`config.mk`:
```
export PLATFORM = asap7
export DESIGN_NAME = wb_regfile
export DESIGN_NICKNAME = d
export VERILOG_FILES = /design/src/rtl/wb_regfile.sv
export SDC_FILE = /design/constraint.sdc
export NUM_CORES = 2
export LEC_CHECK = 0
export BUFFER_PORTS_ARGS = -buffer_cell BUFx3_ASAP7_75t_R
export CAP_MARGIN = 40
export CORE_UTILIZATION = 30
export CORNER = BC
export CTS_BUF_LIST = BUFx16f_ASAP7_75t_R
export DETAILED_ROUTE_END_ITERATION = 10
export PLACE_DENSITY_LB_ADDON = 0.08
export SLEW_MARGIN = 20
export SYNTH_ARGS = -nofsm -noshare
export SYNTH_HDL_FRONTEND = slang
export SYNTH_SLANG_ARGS = --single-unit
```
`constraint.sdc`:
```
# times in ps, capacitances in fF
create_clock -name clk -period 440 [get_ports clk]
set_input_delay 132 -clock clk [delete_from_list [all_inputs] [get_ports clk]]
set_output_delay 132 -clock clk [all_outputs]
set_load 5 [all_outputs]
```
`src/rtl/wb_regfile.sv`:
```
// wb_regfile: write-back result select, register file with bypassed reads, debug read and retire stats
module wb_regfile #(
    parameter int DATA_W = 32,
    parameter int ADDR_W = 5,
    parameter int CNT_W  = 32,
    parameter int BYPASS = 1
) (
    input  logic              clk,
    input  logic              rst_n,
    input  logic              RegWriteW,
    input  logic              MemtoRegW,
    input  logic [DATA_W-1:0] ALUOutW,
    input  logic [DATA_W-1:0] ReadDataW,
    input  logic [ADDR_W-1:0] WriteRegW,
    input  logic [ADDR_W-1:0] A1,
    input  logic [ADDR_W-1:0] A2,
    output logic [DATA_W-1:0] RD1,
    output logic [DATA_W-1:0] RD2,
    output logic [DATA_W-1:0] ResultW,
    input  logic [ADDR_W-1:0] DbgAddr,
    output logic [DATA_W-1:0] DbgData,
    output logic [CNT_W-1:0]  WbCount,
    output logic [ADDR_W-1:0] WbLastReg
);
    localparam int N = 1 << ADDR_W;

    logic [DATA_W-1:0] regs_q [N];
    logic [DATA_W-1:0] regs_d [N];
    logic [CNT_W-1:0]  cnt_q, cnt_d;
    logic [ADDR_W-1:0] last_q, last_d;
    logic              wr_en;

    // result select, commit enable and next-state of array and stats
    always_comb begin
        ResultW = MemtoRegW ? ReadDataW : ALUOutW;
        wr_en   = RegWriteW && (WriteRegW != '0);
        regs_d  = regs_q;
        if (wr_en) regs_d[WriteRegW] = ResultW;
        regs_d[0] = '0;
        cnt_d   = wr_en ? cnt_q + CNT_W'(1) : cnt_q;
        last_d  = wr_en ? WriteRegW : last_q;
    end

    // read ports; register 0 reads zero and bypass makes a same-cycle write visible
    always_comb begin
        RD1       = (A1 == '0) ? '0 : (BYPASS != 0 && wr_en && A1 == WriteRegW) ? ResultW : regs_q[A1];
        RD2       = (A2 == '0) ? '0 : (BYPASS != 0 && wr_en && A2 == WriteRegW) ? ResultW : regs_q[A2];
        DbgData   = regs_q[DbgAddr];
        WbCount   = cnt_q;
        WbLastReg = last_q;
    end

    // state registers with asynchronous clear
    always_ff @(posedge clk or negedge rst_n) begin
        if (!rst_n) begin
            for (int i = 0; i < N; i++) regs_q[i] <= '0;
            cnt_q  <= '0;
            last_q <= '0;
        end else begin
            regs_q <= regs_d;
            cnt_q  <= cnt_d;
            last_q <= last_d;
        end
    end
endmodule

```
# ---- Yosys cells after proc, flatten, opt, wreduce, memory -nomap -nowiden
# Index checks and enable logic that the tools add are counted.
dict set report word_totals {
  ff_bits 1029
  word_cells 69
}
dict set report op_classes {
  n_reduce_logical 7
  order_cmp 5
  mux 17
  n_addsub 1
  eq_ne 2
  bitwise_logic 4
}
# operator count
set ops {}
lappend ops {{bitwise mux 1024 bit} 1}
lappend ops {{binary-select mux 32 bit (select 5 bit)} 3}
lappend ops {{two-way mux 32 bit} 12}
lappend ops {{demux 32 bit (select 5 bit)} 1}
lappend ops {{adder 32 x 1 -> 32 bit, second input constant} 1}
lappend ops {{greater-or-equal comparator 6 bit, second input constant} 4}
lappend ops {{inverter 5 -> 6 bit} 4}
lappend ops {{== test 5 bit} 2}
lappend ops {{logical NOT 5 bit} 2}
lappend ops {{< comparator 6 x 1 -> 1 bit, second input constant} 1}
lappend ops {{nonzero test 5 bit} 1}
lappend ops {{logical AND 1 bit} 4}

# ---- Depth between registers and ports, before layout
dict set report depth {
  word_depth 6
  ltp_mapped 10
  ltp_nobuf 6
}

# ---- Least setup slack after synthesis
# Ideal clock, no wire load.
dict set report synth_path {
  path_type {input to output}
  start {input A2[0]}
  end {output RD2[10]}
  cell_stages 8
  arrival_time_ps 321.4
  setup_slack_ps -13.4
  path_cell_list {BUFx2 -> BUFx2 -> BUFx2 -> BUFx2 -> OA211x2 -> OR5x1 -> AO31x2 -> OA22x2}
}
dict set report synth_via {
  elab_chain_cells 6
}
# item line_no
set synth_lines {}
lappend synth_lines {{start: declaration} 16} ;# input logic [ADDR_W-1:0] A2,
lappend synth_lines {{inverter 5 -> 6 bit (implied by the code)} 47} ;# RD2 = (A2 == '0) ? '0 : (BYPASS != 0 && wr_en && A2 == WriteRegW) ? ResultW : regs_q[A2];
lappend synth_lines {{binary-select mux 32 bit (select 5 bit)} 47}
lappend synth_lines {{two-way mux 32 bit (implied by the code) (2 in series)} 47}
lappend synth_lines {{two-way mux 32 bit} 47}
lappend synth_lines {{two-way mux 32 bit *} 47}
lappend synth_lines {{end: declaration} 18} ;# output logic [DATA_W-1:0] RD2,
# Every way passes the cells marked *; elsewhere a longest branch is shown, timed or not. The select of a mux whose other input is x is not followed.

# ---- Worst setup path in the final report
dict set report layout_path {
  start {input DbgAddr[0]}
  end {output DbgData[28]}
}
dict set report layout_via {
  elab_chain_cells 4
}
# item line_no
set layout_lines {}
lappend layout_lines {{start: declaration} 20} ;# input logic [ADDR_W-1:0] DbgAddr,
lappend layout_lines {{inverter 5 -> 6 bit (implied by the code)} 48} ;# DbgData = regs_q[DbgAddr];
lappend layout_lines {{binary-select mux 32 bit (select 5 bit)} 48}
lappend layout_lines {{two-way mux 32 bit (implied by the code) (2 in series)} 48}
lappend layout_lines {{end: declaration} 21} ;# output logic [DATA_W-1:0] DbgData,
# No other way between the ends. The select of a mux whose other input is x is not followed.

==> flow_metrics.tcl <==
set metrics [dict create \
    outcome "complete, but fails checks" \
    violations "setup timing" \
    post_drt_wl_per_cell_um 4.58 \
    nets 10700 \
    routed_via_density 9.29 \
    ys_top_cells_by_area "DFFASRHQNx1 34%, NAND2x1 14%, OA211x2 13%, OA21x2 11%, BUFx2 6.1%" \
    critPathLaunch "DbgAddr[0]" \
    coreArea_mm2 0.00376 \
    ys_ff_latch 1029 \
    netlist_area_mm2 0.00113 \
    skew_ps 4.85 \
    setup_slack_ps -77.9 \
    hold_buffers 0 \
    tightest_slew_ps 220 \
    synthCells 9074 \
    min_period_ps 518 \
    place_hpwl_um 35600 \
    overflow 0 \
    cts.sinks 1029 \
    setup_viol_count_final 97 \
    relSlewSlack_pct 31.4 \
    grt_use_total_pct 14.7 \
    areaGrowthSynthToFinish_pct 19.0 \
    antenna_violating_nets_post_route 0 \
    tns_ps -6037 \
    grtUsagem2_pct 34.8 \
    die-area_mm2 0.00402 \
    synth.distinct_cells 32 \
    synth.top_cell.area_share_pct 34.5 \
    crit_family "buffers and inverters" \
    crit_chain "BUFx16f, BUFx12f, BUFx12f, BUFx12f, BUFx12f, BUFx6f, OA211x2, OR3x1, AND3x1, OR3x1, AND2x2, BUFx6f" \
    reg2reg_to "WbCount[30]" \
    place.gp.congestion 0.606 \
    cts_root_buf "BUFx16f" \
    critPathSlowestCell "OR3x1" \
    cts_made_buffers 72 \
    grt_pass1_wl_um 67800 \
    final_layout_size_suffix_gt1_share_pct 42.0 \
    num_vias 106000 \
    crit_end "DbgData[28]" \
    hold_violations 0 \
    num_rows 227 \
    htree_levels 3 \
    rsz0062_at_grt "yes" \
    die_h_um 63.4 \
    initial_core_util_pct 30.1 \
    fmax_mhz 1930 \
    slew_viol_final 0 \
    dr.pass1.iters 6 \
    use_m3_pct 30.2 \
    crit_path_start_kind "input port" \
    cts_buffer_depth 4 \
    worstHoldPathType "reg2reg" \
    drt-total-wl_um 52100 \
    busiest_layer "M2" \
    async_flop_share_pct 100 \
    ys_seq_area_share_pct 34.5 \
    drcViolationCount 0 \
    synth.most_common_cell "NAND2x1" \
    grt_pass1_vias 83500 \
    r2r_cells 5 \
    ff2ff_setup_slack_ps 197 \
    peakVddDrop_uv 4270 \
    cp.buffers_inverters 7 \
    cellLeakagePower_nw 806 \
    powerDensity_mw_per_mm2 10500 \
    clkTransAtPathRegs_ps 13 \
    cp-end-kind "output pin" \
    yosys_warnings 1 \
    clk_latency_ps 89 \
    cp.depth 12 \
    ys_dominant_reg_cell "DFFASRHQNx1" \
    fin_crit_sh_pct 118 \
    portBuffers 252 \
    synth_common_cells "1,845 x NAND2x1, 1,280 x OA211x2, 1,211 x OA21x2" \
    cts_tree "done" \
    crit_type "in2out" \
    cp_common_cell "BUFx12f" \
    reg2reg_from "WbCount[2]" \
    synth.avg_cell_area_um2 0.125 \
    grt_max_degree 65 \
    whs_ps 38.3 \
    hold_depth 1 \
    cp_slowest_stage_delay_ps 28 \
    grt_use_m4_pct 4.21 \
    first_iter_violations 2815 \
    synth_top_cell_by_area "DFFASRHQNx1" \
    crit_required_ps 308 \
    diodes 0 \
    crit_path_max_fanout 11 \
    p_total_mw 14.1 \
    fin_cells 11400 \
    pin_count 253 \
    critPathArrivalTime_ps 386 \
    dp_cells 11000 \
    placed_area_mm2 0.00126 \
    cap_violations 0 \
    dieWidth_um 63.4 \
    fin_area_mm2 0.00135 \
]
flip-flops by register name, summed over array words and instances, names as in the netlist:
name	cells
WbLastReg	5
regs_q	992
WbCount	32
kinds of logic (layout without fill, tap and decap cells):
| kind of cell | Yosys count | count (layout) | share of synthesized area, % |
|---|---|---|---|
| other | 1 | 1029 | 0.00387 |
| buffers and inverters | 1640 | 2218 | 8.87 |
| AOI/OAI and AO/OA | 3449 | 3449 | 33.2 |
| xor gates and xnor gates | 39 | 39 | 0.558 |
| DFF | 1029 | 1029 | 34.5 |
| and+or+nand+nor | 2916 | 2916 | 22.9 |
final cells by class:
class / count / area (um^2)
repair buffers: 1424 / 188
inverters: 673 / 30.1
fillers: 18600 / 2410
well taps: 683 / 19.9
clock inverters: 48 / 3.73
flip-flops and latches: 1029 / 390
multi-input cells: 6404 / 646
clock buffers: 73 / 23.4
tie cells: 1029 / 45.0
timing repair:
item / CTS / global route
gates cloned: 59 / 16
pin swaps: 325 / 247
resized for setup: 651 / 194
endpoints found under the setup margin: 97 / 99
setup buffers: 110 / 48
power breakdown:
group | total, mW | switching, mW | internal, mW | leakage, nW
sequential | 5.33 | 0.985 | 4.34 | 126
combinational | 5.71 | 2.58 | 3.12 | 653
clock | 3.07 | 1.51 | 1.56 | 26.0
total | 14.1 | 5.08 | 9.02 | 806
layer usage:
layer / vias to the layer above / share of wire, % / wire [um]
M7: - / 0.038 / 20
M4: 723 / 11 / 5480
M2: 63100 / 38 / 20000
M5: 14 / 2.5 / 1330
M1: 33600 / - / -
M6: 4 / 0.058 / 30
M3: 8165 / 48 / 25200
placed cells by master, fill, tap and decap left out, types with 12 or more instances in the layout:
cell type / instances
NAND2x1: 1822
OA211x2: 1280
OA21x2: 1211
DFFASRHQNx1: 1029
TIEHIx1: 1029
BUFx3: 693
AO21x1: 673
INVx1: 669
BUFx6f: 489
OR3x1: 314
NOR2x1: 212
BUFx12f: 181
OR4x1: 138
AND2x2: 117
AND3x1: 98
BUFx16f: 77
OR2x2: 70
AO221x1: 64
AOI211x1: 64
OA22x2: 63
BUFx4f: 46
OR5x1: 37
AOI21x1: 33
AO31x2: 31
XNOR2x2: 29
AND2x4: 26
NAND2x2: 24
INVx2: 24
AO21x2: 22
NOR2x2: 21
OR3x2: 12
AND3x2: 12
worst min-delay path by stage:
stage / slack [ps] / end / from
detailed placement: 38 / WbLastReg[4] / WbLastReg[4]
floorplan: 37 / WbLastReg[4] / WbLastReg[4]
CTS: 39 / WbLastReg[4] / WbLastReg[4]
global placement: 38 / WbLastReg[4] / WbLastReg[4]
global route: 39 / WbLastReg[4] / WbLastReg[4]
finish: 38 / WbLastReg[4] / WbLastReg[4]
metrics by stage:
stage                     util, %  setup slack (ps)
final                        35.8             -77.9
after global routing         35.8             -78.9
after CTS                    35.5             -65.1
after floorplan                 -             -3.45
after detailed placement     33.4             -73.6
after global placement       33.4             -75.1
No activity file was read; power rests on OpenSTA's default activity.
